$ cat config.mk
export PLATFORM = ihp-sg13g2
export DESIGN_NAME = rf_write_arbiter
export DESIGN_NICKNAME = d
export VERILOG_FILES = /design/src/rtl/rf_arb_pkg.sv /design/src/rtl/rf_clear_counter.sv /design/src/rtl/rf_write_arbiter.sv
export SDC_FILE = /design/constraint.sdc
export NUM_CORES = 1
export LEC_CHECK = 0
export ABC_AREA = 1
export BUFFER_PORTS_ARGS = -buffer_cell sg13g2_buf_1
export CORE_AREA = 18 18 95 98
export CTS_BUF_LIST = sg13g2_buf_2 sg13g2_buf_4 sg13g2_buf_8
export DETAILED_ROUTE_END_ITERATION = 16
export DIE_AREA = 0 0 113 116
export PLACE_DENSITY = 0.83
export REMOVE_ABC_BUFFERS = 1
export SYNTH_ARGS = -nofsm -noshare
export SYNTH_HDL_FRONTEND = slang
export SYNTH_SLANG_ARGS = --single-unit
$ cat constraint.sdc
create_clock -name clk -period 1.75 [get_ports clk]
set_clock_uncertainty 0.05 [all_clocks]
set_input_delay 0.175 -clock clk [delete_from_list [all_inputs] [get_ports clk]]
set_output_delay 0.175 -clock clk [all_outputs]
set_load 0.01 [all_outputs]
$ cat src/rtl/rf_arb_pkg.sv
// Shared types and constants for the register-file write-port arbiter.
package rf_arb_pkg;

  typedef enum logic [1:0] {
    ST_INIT  = 2'd0,
    ST_RUN   = 2'd1,
    ST_FORCE = 2'd2
  } arb_state_t;

  localparam int REG_ADDR_W = 5;
  localparam int REG_COUNT  = 32;

endpackage

$ cat src/rtl/rf_clear_counter.sv
// Address sweep counter used to zero the register file after reset.
module rf_clear_counter
  import rf_arb_pkg::*;
(
  input  logic                  clk,
  input  logic                  rst,
  input  logic                  en,
  output logic [REG_ADDR_W-1:0] cnt,
  output logic                  done
);

  always_ff @(posedge clk or posedge rst) begin
    if (rst) begin
      cnt <= '0;
    end else if (en) begin
      cnt <= cnt + REG_ADDR_W'(1);
    end
  end

  assign done = (cnt == REG_ADDR_W'(REG_COUNT - 1));

endmodule

$ cat src/rtl/rf_write_arbiter.sv
// Owns the register-file write port; shares it between the reset clear sweep,
// pipeline write-back and an auxiliary requester with bounded aux starvation.
module rf_write_arbiter
  import rf_arb_pkg::*;
#(
  parameter int XLEN           = 32,
  parameter int MAX_WAIT       = 4,
  parameter int CLEAR_ON_RESET = 1
) (
  input  logic                  clk,
  input  logic                  rst,
  input  logic                  wb_we,
  input  logic [REG_ADDR_W-1:0] wb_rd,
  input  logic [XLEN-1:0]       wb_data,
  input  logic                  aux_valid,
  output logic                  aux_ready,
  input  logic [REG_ADDR_W-1:0] aux_rd,
  input  logic [XLEN-1:0]       aux_data,
  output logic                  rf_we,
  output logic [REG_ADDR_W-1:0] rf_a3,
  output logic [XLEN-1:0]       rf_wd3,
  output logic                  pipe_stall,
  output logic                  init_busy
);

  localparam int WAIT_W = (MAX_WAIT < 1) ? 1 : $clog2(MAX_WAIT + 1);
  localparam logic [WAIT_W-1:0] WAIT_MAX  = WAIT_W'(MAX_WAIT);
  localparam logic [WAIT_W-1:0] WAIT_LAST = WAIT_W'(MAX_WAIT - 1);
  localparam arb_state_t RESET_STATE = (CLEAR_ON_RESET != 0) ? ST_INIT : ST_RUN;

  arb_state_t            state, state_nxt;
  logic [WAIT_W-1:0]     wait_cnt, wait_nxt;
  logic [REG_ADDR_W-1:0] clr_cnt;
  logic                  clr_done;
  logic                  clr_en;
  logic                  wb_req;

  rf_clear_counter u_clear (
    .clk  (clk),
    .rst  (rst),
    .en   (clr_en),
    .cnt  (clr_cnt),
    .done (clr_done)
  );

  always_ff @(posedge clk or posedge rst) begin
    if (rst) begin
      state    <= RESET_STATE;
      wait_cnt <= '0;
    end else begin
      state    <= state_nxt;
      wait_cnt <= wait_nxt;
    end
  end

  // Writes to x0 are dropped by WB, so they leave the slot free for aux.
  assign wb_req = wb_we && (wb_rd != '0);

  always_comb begin
    state_nxt  = state;
    wait_nxt   = wait_cnt;
    clr_en     = 1'b0;
    rf_we      = 1'b0;
    rf_a3      = '0;
    rf_wd3     = '0;
    aux_ready  = 1'b0;
    pipe_stall = 1'b0;
    init_busy  = 1'b0;

    case (state)
      ST_INIT: begin
        clr_en     = 1'b1;
        rf_we      = 1'b1;
        rf_a3      = clr_cnt;
        pipe_stall = 1'b1;
        init_busy  = 1'b1;
        if (clr_done) state_nxt = ST_RUN;
      end

      ST_RUN: begin
        if (wb_req) begin
          rf_we  = 1'b1;
          rf_a3  = wb_rd;
          rf_wd3 = wb_data;
          if (aux_valid) begin
            if (wait_cnt != WAIT_MAX) wait_nxt = wait_cnt + WAIT_W'(1);
            if (wait_cnt == WAIT_LAST) state_nxt = ST_FORCE;
          end else begin
            wait_nxt = '0;
          end
        end else if (aux_valid) begin
          aux_ready = 1'b1;
          rf_we     = (aux_rd != '0);
          rf_a3     = aux_rd;
          rf_wd3    = aux_data;
          wait_nxt  = '0;
        end else begin
          wait_nxt = '0;
        end
      end

      ST_FORCE: begin
        pipe_stall = 1'b1;
        aux_ready  = 1'b1;
        wait_nxt   = '0;
        state_nxt  = ST_RUN;
        if (aux_valid) begin
          rf_we  = (aux_rd != '0);
          rf_a3  = aux_rd;
          rf_wd3 = aux_data;
        end
      end

      default: begin
        state_nxt = ST_RUN;
        wait_nxt  = '0;
      end
    endcase

    if (rst) begin
      rf_we      = 1'b0;
      rf_a3      = '0;
      rf_wd3     = '0;
      aux_ready  = 1'b0;
      pipe_stall = 1'b1;
      init_busy  = (CLEAR_ON_RESET != 0);
    end
  end

endmodule

# [Word-level counts from Yosys, hierarchy flattened]
# Index checks and enable logic that the tools add are counted.
[word_totals] ff_bits=10 elab_cells=52
[classes] n_addsub=2 n_eq_ne=10 muxes=29 n_bitwise=1 n_reduce_logical=7
[ops] operator="$mux 32" n=3
[ops] operator="$pmux 32 s2" n=1
[ops] operator="$mux 5" n=3
[ops] operator="$pmux 5 s3" n=1
[ops] operator="$mux 1" n=10
[ops] operator="$reduce_bool 5->1" n=2
[ops] operator="$mux 3" n=3
[ops] operator="$mux 2" n=4
[ops] operator="$ne 2x2->1 const B" n=4
[ops] operator="$pmux 3 s2" n=1
[ops] operator="$add 5x1->5 const B" n=1
[ops] operator="$eq 5x5->1 const B" n=1
[ops] operator="$ne 4x4->1 const B" n=1
[ops] operator="$pmux 2 s2" n=1
[ops] operator="$reduce_and 4->1" n=1
[ops] operator="$add 3x1->3 const B" n=1
[ops] operator="$eq 3x2->1 const B" n=1
[ops] operator="$ne 3x3->1 const B" n=1
[ops] operator="$pmux 1 s3" n=1
[ops] operator="$eq 2x1->1 const B" n=1
[ops] operator="$eq 2x2->1 const B" n=1
[ops] operator="$logic_not 2->1" n=1
[ops] operator="$pmux 1 s2" n=1
[ops] operator="$reduce_and 2->1" n=1
[ops] operator="3 further kinds" n=3

# [Depth between registers and ports, before layout]
# Gate-level depths: netlist (run 1).
[depth] depth_word=5 mapped_depth=9 depth_no_buf=8

# [By module]
# A second synthesis (run 1) with hierarchy kept.
[unflattened] hier_cells=217 hier_area_um2=2382.2
[modules_own_cells] mod="rf_write_arbiter" n_inst=1 cells_each=196 area_per_inst_um2=1972.1
[modules_own_cells] mod="rf_clear_counter" n_inst=1 cells_each=21 area_per_inst_um2=410.1

# [Worst setup path before layout (run 1)]
# Ideal clock, no wire load.
[synth_path] path_type="input-to-output" from="input wb_rd[1]" to="output rf_wd3[10]" arrival_ns=0.843 required_time_ns=1.525 slack_ns=0.682 cell_stages=7 n_path_buf=2 path_cell_list="nor2_1 > nand3_1 > nand3_1 > buf_8 > buf_8 > nand4_1 > a21oi_1"
[synth_between] elab_chain_len=5
[synth_lines] item="start, declared" line_no="rf_write_arbiter.sv:13" source="input logic [REG_ADDR_W-1:0] wb_rd,"
[synth_lines] item="$reduce_bool 5->1" line_no="rf_write_arbiter.sv:57" source="assign wb_req = wb_we && (wb_rd != '0);"
[synth_lines] item="$logic_and 1x1->1" line_no="rf_write_arbiter.sv:57"
[synth_lines] item="$mux 32" line_no="rf_write_arbiter.sv:81" source="if (wb_req) begin"
[synth_lines] item="$pmux 32 s2" line_no="rf_write_arbiter.sv:70" source="case (state)"
[synth_lines] item="$mux 32" line_no="rf_write_arbiter.sv:120" source="if (rst) begin"
[synth_lines] item="end, declared" line_no="rf_write_arbiter.sv:21" source="output logic [XLEN-1:0] rf_wd3,"
# No other way between the ends.

# [Worst setup path in the final report (run 1)]
[layout_path] from="register state[0]" to="output rf_wd3[19]"
[layout_between] elab_chain_len=3
[layout_lines] item="start, declared" line_no="rf_write_arbiter.sv:31" source="arb_state_t state, state_nxt;"
[layout_lines] item="start signal, assigned" line_no="rf_write_arbiter.sv:51" source="state <= state_nxt;"
[layout_lines] item="$eq 2x2->1 or $eq 2x1->1 (tied branches)" line_no="rf_write_arbiter.sv:70"
[layout_lines] item="$pmux 32 s2 *" line_no="rf_write_arbiter.sv:70"
[layout_lines] item="$mux 32 *" line_no="rf_write_arbiter.sv:120"
# Mark *: on every way between the ends. The rest lies on a longest branch, timed or not.

==> results.txt, run 1 <==
Die H: 116 um
Metal4 Wirelength: 144 um
DIE AREA: 0.01311 mm^2
Distinct cells, synth: 19
Via count: 1858
# setup viols final: 0
DRT antenna net count: 0
Minimum clock period: 1.568 ns
CTS HTree Levels: 1
Syn-to-layout area delta: 40.46%
Site Rows: 20
DR WL/cell: 22.54 um
Fmax: 637.6 MHz
Critical Path Start Type: flop
Metal2 Routed Length: 4.076 mm
Layout Utilization: 55.79%
Die X: 113 um
Crit path capture type: primary output
I/O Pins: 119
Final Cycle Share: 89.63%
Leakage power: 164.7 nW
Reg clk slew, reported paths: 0.04 ns
Number of DRC markers in iteration 0: 91
ANT cells: 0
Max-fanout violation count: 0
Reg-to-Reg End: wait_cnt[0]$_DFFE_PP0P_
Critical path data arrival time: 1.34 ns
Final nets: 423
Vias in the first global route: 1748
Post-synthesis register bit count: 10
RSZ-0062 raised after global routing: false
Pins Over Slew Limit: 0
Critical Path Start: state[0]$_DFFE_PP0P_
Synthesis Warnings: 1
Total wire length: 7.730 mm
Least-Margin Pin Slew: 0.2611 ns
Final hold violations: 0
Power Density: 265.1 mW/mm^2
Most common cell after layout, fill and taps aside: buf_1
Worst-Skew Late Latency: 0.17 ns
Hold-fix buffers at CTS: 0
Starting Density: 39.72%
Crit Reg-Reg Startpoint: state[0]$_DFFE_PP0P_
Sum Neg Setup Slack: 0 ns
Total grt overflow: 0
GRT Total Usage: 7.759%
Clock sink count: 10
Longest Clk Path Bufs: 2
Largest net degree at the start of global routing: 9
Initial antenna violation count: 0
VDD IR max: 2979 uV
CTS tree: built
Port Buffer Count: 118
Routed vias/inst: 5.417
Share of post-route cells with drive strength above 1: 2.915%
Reg2Reg Depth: 8
Global-route wire length before repair: 11.52 mm
Placer's final routability congestion estimate: 0.5039
Metal3 routed WL: 3.509 mm
Slew HR: 89.59%
CP max FO: 8
N_taps: 0
Commonest non-fill, non-tap cells in the layout: buf_1 (143), nand2_1 (54), a21oi_1 (44), nand4_1 (38), inv_1 (12)
Crit path to: rf_wd3[19]
Outcome: finished clean
DRC errors left: 0
Reg2reg setup slack: 0.66 ns
Worst Hold Class: input port to flop
TritonCTS buffer count: 3
Dpl hpwl: 6.817 mm
First drt pass iteration count: 4
CP required: 1.52 ns
Setup bufs post-CTS: 0
Core area: 0.005770 mm^2
Mapped Cells: 212
Max-Cap Viols: 0
Post-cts gate resize count: 0
Clock root buffer: buf_4
Post-Syn Area: 0.002292 mm^2
Avg Cell Area, Syn: 10.81 um^2
Seq/Total Area, Yosys: 21.38%
Crit Path Class: flop to primary output
[per-stage QoR]
stage / instances / setup slack [ns] / instance area [um^2] / hold WS, ns / total power (W)
floorplan: 191 / 0.1261 / 2077 / 0.2104 / 0.0005860
global placement: 340 / 0.3062 / 3175 / 0.2259 / 0.0007373
detailed placement: 340 / 0.2731 / 3175 / 0.2293 / 0.0007457
CTS: 343 / 0.1803 / 3219 / 0.1873 / 0.0008567
global route: 343 / 0.03663 / 3219 / 0.2205 / 0.0009122
finish: 343 / 0.1816 / 3219 / 0.1939 / 0.0008533
[area by class of cell]
cell class	count	area, um^2
Inverter	12	65.32
Sequential cell	10	489.9
Clock buffer	3	43.55
Fill cell	376	2551
Timing Repair Buffer	149	1098
Multi-Input combinational cell	169	1522
[how the worst min path moves through the flow]
| stage | start | endpoint | slack [ns] | depth (start not counted) |
|---|---|---|---|---|
| 6_report | aux_valid | state[1]$_DFFE_PP0P_ | 0.19 | 3 |
| 5_1_grt | aux_valid | state[1]$_DFFE_PP0P_ | 0.22 | 3 |
| 4_1_cts | aux_valid | state[1]$_DFFE_PP0P_ | 0.19 | 3 |
| 3_5_place_dp | u_clear.cnt[2]$_DFFE_PP0P_ | u_clear.cnt[2]$_DFFE_PP0P_ | 0.23 | 1 |
| 3_3_place_gp | u_clear.cnt[2]$_DFFE_PP0P_ | u_clear.cnt[2]$_DFFE_PP0P_ | 0.23 | 1 |
| 2_1_floorplan | u_clear.cnt[2]$_DFFE_PP0P_ | u_clear.cnt[2]$_DFFE_PP0P_ | 0.21 | 1 |
[worst max-delay path: stages, from the launching register on]
cell and delay, ns:
dfrbpq_1 0.23, inv_1 0.06, nor2_1 0.12, inv_1 0.07, nor2_1 0.10, buf_2 0.15, buf_1 0.17, nand2_1 0.08
a21oi_1 0.09, buf_1 0.11
[synth_stat cells]
cell type,n,share of area (%)
nand2_1,54,17
a21oi_1,44,17
nand4_1,38,18
inv_1,12,2.9
buf_1,11,3.5
nor2_1,11,3.5
dfrbpq_1,10,21
buf_2,7,2.8
nand3_1,5,2.0
xnor2_1,5,3.2
buf_8,3,3.1
nand2b_1,2,0.79
nor2b_1,2,0.79
nor4_1,2,0.95
o21ai_1,2,0.79
and2_1,1,0.40
nor2_2,1,0.48
nor3_1,1,0.40
xor2_1,1,0.63
[logic make-up after synthesis]
logic type                count (synthesis)  synth area share, %
xor gates and xnor gates                  6                3.800
DFF                                      10                21.38
and+or+nand+nor                         117                44.42
buffers and inverters                    33                12.19
AOI/OAI and AO/OA                        46                18.21
[registers in the layout (all words and copies together) (netlist names)]
name,flops
u_clear.cnt,5
wait_cnt,3
state,2
[per-layer routing]
layer	GRT usage, %	part of all wire (%)	vias up
Metal1	-	-	1013
Metal3	11.98	45	33
Metal5	0	0	-
Metal2	19.64	53	812
Metal4	0.1760	1.9	0
[report_power, final]
part	switching [W]	total [W]	internal [W]
registers	0.0000247	0.000395	0.000371
logic	0.000211	0.000352	0.000141
clock network	0.0000435	0.000106	0.0000627
total	0.000279	0.000853	0.000574
(Power assumes the default switching activity.)
==> run 2: changes to the inputs <==
--- a/config.mk
+++ b/config.mk
@@ -13,6 +13,7 @@
 export DIE_AREA = 0 0 113 116
 export PLACE_DENSITY = 0.83
 export REMOVE_ABC_BUFFERS = 1
+export SETUP_SLACK_MARGIN = 0.4
 export SYNTH_ARGS = -nofsm -noshare
 export SYNTH_HDL_FRONTEND = slang
 export SYNTH_SLANG_ARGS = --single-unit
==> run 2 against run 1 <==
Worst hold slack improved by 0.022 ns. Final area increased by 11%. Die area stayed put. Via count up 7.2%. Flip-flop and latch count stayed put. Critical path depth stayed put. Clock-buffer cell count stayed put. Clock power hardly changed. First-iteration DRC count rose by 38%. Largest cell class unchanged.
==> results.txt, run 2 (same netlist as run 1, synthesis figures left out) <==
Crit Path Class: flop to primary output (unchanged)
Cell Chain, Critical Path: inv_2, nor2_2, inv_2, nor2_2, buf_8, buf_4, nand2_1, a21oi_1, buf_2 (was inv_1, nor2_1, inv_1, nor2_1, buf_2, buf_1, nand2_1, a21oi_1, buf_1)
Commonest non-fill, non-tap cells in the layout: buf_1 (118), nand2_1 (50), nand4_1 (38), a21oi_1 (38), buf_2 (33) (was buf_1 (143), nand2_1 (54), a21oi_1 (44), nand4_1 (38), inv_1 (12))
GRT Total Usage: 7.931% (was 7.759%)
Hold WS: 0.2155 ns (was 0.1939 ns)
I/O Pins: 119 (unchanged)
Hold-fix buffers at CTS: 0 (unchanged)
Routed vias/inst: 5.561 (was 5.417)
Outcome: finished clean (unchanged)
Slew HR: 92.72% (was 89.59%)
VDD IR max: 4380 uV (was 2979 uV)
Number of DRC markers in iteration 0: 126 (was 91)
Port Buffer Count: 118 (unchanged)
Largest register FFs: 5 (unchanged)
# setup viols final: 0 (unchanged)
Starting Density: 39.72% (unchanged)
Via count: 1991 (was 1858)
First drt pass iteration count: 4 (unchanged)
Reg clk slew, reported paths: 0.04 ns (about the same)
Critical path data arrival time: 1.10 ns (was 1.34 ns)
Max-fanout violation count: 0 (unchanged)
Clock sink count: 10 (unchanged)
Longest Clk Path Bufs: 2 (unchanged)
CTS tree: built (unchanged)
Final Cycle Share: 75.53% (was 89.63%)
Minimum clock period: 1.322 ns (was 1.568 ns)
Worst path slowest cell: dfrbpq_2 (was dfrbpq_1)
Largest net degree at the start of global routing: 9 (unchanged)
Total power: 0.0009386 W (was 0.0008533 W)
Crit path capture type: primary output (unchanged)
DR WL/cell: 23.70 um (was 22.54 um)
Leakage power: 154.7 nW (was 164.7 nW)
Clock root buffer: buf_4 (unchanged)
Final nets: 438 (was 423)
Power Density: 262.3 mW/mm^2 (was 265.1 mW/mm^2)
Vias in the first global route: 1775 (was 1748)
Die H: 116 um (unchanged)
DRT antenna net count: 0 (unchanged)
Largest regs: u_clear.cnt: 5 flops, wait_cnt: 3 flops, state: 2 flops (unchanged)
Buffers & Inverters on Critical Path: 5 (unchanged)
RSZ-0062 raised after global routing: true (was false)
Worst Hold Class: input port to flop (unchanged)
ANT cells: 0 (unchanged)
Dpl hpwl: 6.817 mm (unchanged)
TritonCTS buffer count: 3 (unchanged)
Global-route wire length before repair: 11.76 mm (was 11.52 mm)
Share of post-route cells with drive strength above 1: 18.72% (was 2.915%)
Core area: 0.005770 mm^2 (unchanged)
Critical Path Max Stage Delay: 0.22 ns (was 0.23 ns)
DIE AREA: 0.01311 mm^2 (unchanged)
Max-Cap Viols: 0 (unchanged)
CP max FO: 7 (was 8)
DRC errors left: 0 (unchanged)
Die X: 113 um (unchanged)
Site Rows: 20 (unchanged)
Syn-to-layout area delta: 56.14% (was 40.46%)
Final hold violations: 0 (unchanged)
Family with the most delay on the worst path: buffers and inverters (unchanged)
Least-Margin Pin Slew: 0.1826 ns (was 0.2611 ns)
Initial antenna violation count: 0 (unchanged)
Most common cell after layout, fill and taps aside: buf_1 (unchanged)
Pins Over Slew Limit: 0 (unchanged)
Sum Neg Setup Slack: 0 ns (unchanged)
N_taps: 0 (unchanged)
Worst-Skew Late Latency: 0.17 ns (about the same)
Critical Path Start Type: flop (unchanged)
Top reg by flops: u_clear.cnt (unchanged)
Total grt overflow: 0 (unchanged)
Placer's final routability congestion estimate: 0.5039 (unchanged)
Fmax: 756.6 MHz (was 637.6 MHz)
CTS HTree Levels: 1 (unchanged)
Total wire length: 8.485 mm (was 7.730 mm)
CP required: 1.52 ns (about the same)
## run 2: area by class of cell
class	instances	area [um^2]
flip-flops and latches	10	493.5
fillers	332	2192
repair buffers	164	1390
inverters	12	74.39
clock buffers	3	43.55
multi-input cells	169	1577
## run 2: power breakdown
part / switching, W / internal, W
registers: 0.0000254 / 0.000372
clock network: 0.0000437 / 0.0000627
logic: 0.000233 / 0.000201
total: 0.000303 / 0.000636
## run 2: path summary, 6_finish.rpt
| kind | slack (ns) | start | end | cells past startpoint |
|---|---|---|---|---|
| worst max register to register | 0.69 | state[0]$_DFFE_PP0P_ | wait_cnt[2]$_DFFE_PP0P_ | 7 |
| max in group asynchronous | 0.94 | rst | u_clear.cnt[2]$_DFFE_PP0P_ | 4 |
| worst max-delay path | 0.43 | state[0]$_DFFE_PP0P_ | rf_wd3[8] | 9 |
| min in group asynchronous | 0.48 | rst | state[1]$_DFFE_PP0P_ | 3 |
| worst min register to register | 0.24 | u_clear.cnt[2]$_DFFE_PP0P_ | u_clear.cnt[2]$_DFFE_PP0P_ | 1 |
| worst min-delay path | 0.22 | aux_valid | state[1]$_DFFE_PP0P_ | 3 |
## run 2: worst min-delay path: stages
cell    delay [ns]
buf_1         0.05
inv_1         0.09
nor4_1        0.08
## run 2: stage by stage
step / instance area (um^2) / util (%) / std cells / setup slack, ns
after floorplan: 2077 / - / 191 / 0.1261
after CTS: 3331 / 57.74 / 348 / 0.3970
after global routing: 3578 / 62.01 / 358 / 0.3589
final: 3578 / 62.01 / 358 / 0.4283
after global placement: 3175 / 55.03 / 340 / 0.3062
after detailed placement: 3175 / 55.03 / 340 / 0.2731
## run 2: layer usage
metal,wire length (um),track usage (%),vias to the layer above,share of wire [%]
Metal5,0,0,-,0
Metal4,249,0.1760,0,2.9
Metal2,4608,20.45,883,54
Metal1,-,-,1042,-
Metal3,3627,11.95,66,43
## run 2: timing repair
item,4_1_cts,5_1_grt
pin swaps,2,12
gates resized for setup,25,49
cloned,0,0
endpoints found under the setup margin,37,36
setup buffers,5,10
endpoints found under the hold margin,0,0
==> run 3: changes to the inputs <==
--- a/config.mk
+++ b/config.mk
@@ -7,11 +7,11 @@
 export LEC_CHECK = 0
 export ABC_AREA = 1
 export BUFFER_PORTS_ARGS = -buffer_cell sg13g2_buf_1
-export CORE_AREA = 18 18 95 98
+export CORE_AREA = 18 18 96 99
 export CTS_BUF_LIST = sg13g2_buf_2 sg13g2_buf_4 sg13g2_buf_8
 export DETAILED_ROUTE_END_ITERATION = 16
-export DIE_AREA = 0 0 113 116
-export PLACE_DENSITY = 0.83
+export DIE_AREA = 0 0 114 117
+export PLACE_DENSITY = 0.85
 export REMOVE_ABC_BUFFERS = 1
 export SETUP_SLACK_MARGIN = 0.4
 export SYNTH_ARGS = -nofsm -noshare
==> constraint.sdc (replaced) <==
create_clock -name clk -period 1.1 [get_ports clk]
set_clock_uncertainty 0.05 [all_clocks]
set_input_delay 0.11 -clock clk [delete_from_list [all_inputs] [get_ports clk]]
set_output_delay 0.11 -clock clk [all_outputs]
set_load 0.01 [all_outputs]
==> run 3 against run 2 <==
The flow now finishes with violations (setup timing). Via count rose by 12%. Worst hold slack improved by 0.015 ns. Register-to-register slack got worse by 0.69 ns. Final cell count rose by 4.7%. Final area rose by 25%. Power rose by 97%. Wire length rose by 18%. First-iteration DRC count rose by 14%. Combinational power rose by 140%. Critical path depth did not move. Critical endpoint is now rf_wd3[24]. Largest cell class is now buffers. Highest routed layer unchanged.
==> results.txt, run 3 (same netlist as run 1, synthesis figures left out) <==
# setup viols final: 38 (was 0)
Critical Path Max Stage Delay: 0.17 ns (was 0.22 ns)
Total grt overflow: 0 (unchanged)
Cell Chain, Critical Path: buf_1, nor2_1, nand3_1, nand3_1, buf_8, buf_8, nand4_1, a21oi_2, buf_2 (was inv_2, nor2_2, inv_2, nor2_2, buf_8, buf_4, nand2_1, a21oi_1, buf_2)
Clock Power Share: 9.2% (was 11.4%)
Core area: 0.006173 mm^2 (was 0.005770 mm^2)
Int Pwr: 0.001259 W (was 0.0006358 W)
RSZ-0062 raised after global routing: true (unchanged)
Leakage power: 156.6 nW (was 154.7 nW)
Site Rows: 21 (was 20)
Critical Path Start Type: input port (was flop)
I/O Pins: 119 (unchanged)
Clock sink count: 10 (unchanged)
Failing checks: setup timing
Net Sw Frac: 31.96% (was 32.24%)
DR WL/cell: 26.66 um (was 23.70 um)
CP required: 0.94 ns (was 1.52 ns)
Final Cycle Share: 116.0%
Worst-Skew Late Latency: 0.16 ns (was 0.17 ns)
Family with the most delay on the worst path: simple AND/OR/NAND/NOR gates (was buffers and inverters)
Placer's final routability congestion estimate: 0.5149 (was 0.5039)
CTS tree: built (unchanged)
CTS HTree Levels: 1 (unchanged)
Largest net degree at the start of global routing: 9 (unchanged)
Most common cell after layout, fill and taps aside: buf_1 (unchanged)
Initial antenna violation count: 0 (unchanged)
Worst path slowest cell: nand4_1 (was dfrbpq_2)
Max-Cap Viols: 0 (unchanged)
Combinational share of power: 56.5% (was 46.3%)
VDD IR max: 8699 uV (was 4380 uV)
Starting Density: 37.13% (was 39.72%)
Total power: 0.001851 W (was 0.0009386 W)
Vias in the first global route: 2000 (was 1775)
ANT cells: 0 (unchanged)
Reg2Reg Depth: 8 (was 7)
CP max FO: 7 (unchanged)
Clock root buffer: buf_4 (unchanged)
GRT Total Usage: 8.612% (was 7.931%)
Least-Margin Pin Slew: 0.1946 ns (was 0.1826 ns)
DIE AREA: 0.01334 mm^2 (was 0.01311 mm^2)
Crit path capture type: primary output (unchanged)
Share of post-route cells with drive strength above 1: 42.40% (was 18.72%)
Reg clk slew, reported paths: 0.04 ns (about the same)
Largest register FFs: 5 (unchanged)
Minimum clock period: 1.276 ns
Dpl hpwl: 7.197 mm (was 6.817 mm)
N_taps: 0 (unchanged)
DRT antenna net count: 0 (unchanged)
Routed vias/inst: 5.952 (was 5.561)
Commonest non-fill, non-tap cells in the layout: buf_1 (101), buf_2 (50), nand4_1 (38), nand2_2 (34), a21oi_2 (29) (was buf_1 (118), nand2_1 (50), nand4_1 (38), a21oi_1 (38), buf_2 (33))
Largest regs: u_clear.cnt: 5 flops, wait_cnt: 3 flops, state: 2 flops (unchanged)
Worst Hold Class: flop to flop (was input port to flop)
Hold Path Depth: 1 (was 3)
DRC errors left: 0 (unchanged)
Hold-fix buffers at CTS: 0 (unchanged)
Total wire length: 9.996 mm (was 8.485 mm)
Final setup margin: -0.1759 ns (was 0.4283 ns)
Fmax: 783.8 MHz
Outcome: finished, violations left (was finished clean)
Psw: 0.0005918 W (was 0.0003026 W)
Die X: 114 um (was 113 um)
Final nets: 455 (was 438)
Final hold violations: 0 (unchanged)
Top reg by flops: u_clear.cnt (unchanged)
Crit Path Class: input port to primary output (was flop to primary output)
TritonCTS buffer count: 3 (unchanged)
Placement Setup Slack: -0.03540 ns (was 0.2731 ns)
Power Density: 414.1 mW/mm^2 (was 262.3 mW/mm^2)
Number of DRC markers in iteration 0: 144 (was 126)
First drt pass iteration count: 4 (unchanged)
Via count: 2232 (was 1991)
Buffers & Inverters on Critical Path: 4 (was 5)
Crit path depth: 9 (unchanged)
Seq pwr share: 34.3% (was 42.3%)
Global-route wire length before repair: 13.16 mm (was 11.76 mm)
Longest Clk Path Bufs: 2 (unchanged)
Die H: 117 um (was 116 um)
Max-fanout violation count: 0 (unchanged)
Critical path data arrival time: 1.12 ns (was 1.10 ns)
Pins Over Slew Limit: 0 (unchanged)
Port Buffer Count: 118 (unchanged)
Syn-to-layout area delta: 95.09% (was 56.14%)
Slew HR: 92.24% (was 92.72%)
-- run 3: cell types whose count changed in the layout (fill, tap and decap cells not counted), moves of 8 or more --
cell     previous run  this run
buf_2              33        50
nand2_2             4        34
nand2_1            50        20
a21oi_1            38        15
buf_1             118       101
buf_4              11         3
a21oi_2             6        29
buf_8               5        24
-- run 3: final cells by class --
type,instances,area [um^2]
Fill cell,266,1702
Inverter,12,76.20
Clock buffer,3,43.55
Timing Repair Buffer,181,2025
Multi-Input combinational cell,169,1833
Sequential cell,10,493.5
-- run 3: timing repair --
action / in CTS / in global routing
endpoints found under the setup margin: 51 / 51
pin swaps: 48 / 34
gates resized for setup: 95 / 57
setup buffers: 10 / 6
-- run 3: final timing paths --
check / from / to / slack [ns]
worst min-delay path: u_clear.cnt[2]$_DFFE_PP0P_ / u_clear.cnt[2]$_DFFE_PP0P_ / 0.23
worst max register to register: state[0]$_DFFE_PP0P_ / wait_cnt[2]$_DFFE_PP0P_ / 0
worst max-delay path: wb_rd[4] / rf_wd3[24] / -0.18
worst min register to register: u_clear.cnt[2]$_DFFE_PP0P_ / u_clear.cnt[2]$_DFFE_PP0P_ / 0.23
min in group asynchronous: rst / wait_cnt[2]$_DFFE_PP0P_ / 0.33
max in group asynchronous: rst / u_clear.cnt[1]$_DFFE_PP0P_ / 0.48
-- run 3: through the flow --
step	area [um^2]	TNS (ns)	hold slack, ns	utilization, %	std cells
finish	4471	-4.596	0.2309	72.43	375
detailed placement	3545	-0.3716	0.2239	57.44	356
global route	4471	-7.184	0.2493	72.43	375
floorplan	2077	-15.23	0.1768	-	191
CTS	4119	-2.306	0.1813	66.73	369
global placement	3545	0	0.2208	57.44	356
-- run 3: power groups by stage --
| stage | clock (W) | combinational (W) | sequential, W |
|---|---|---|---|
| global route | 0.000185 | 0.00112 | 0.000639 |
| detailed placement | 0 | 0.000683 | 0.000630 |
| CTS | 0.000174 | 0.000892 | 0.000630 |
| finish | 0.000171 | 0.00105 | 0.000634 |
| global placement | 0 | 0.000671 | 0.000625 |
| floorplan | 0 | 0.000309 | 0.000623 |
-- run 3: metal layers --
metal / GRT usage [%] / routed length [um]
Metal2: 22.97 / 5333
Metal3: 12.28 / 3895
Metal4: 0.2426 / 766
Metal5: 0 / 0
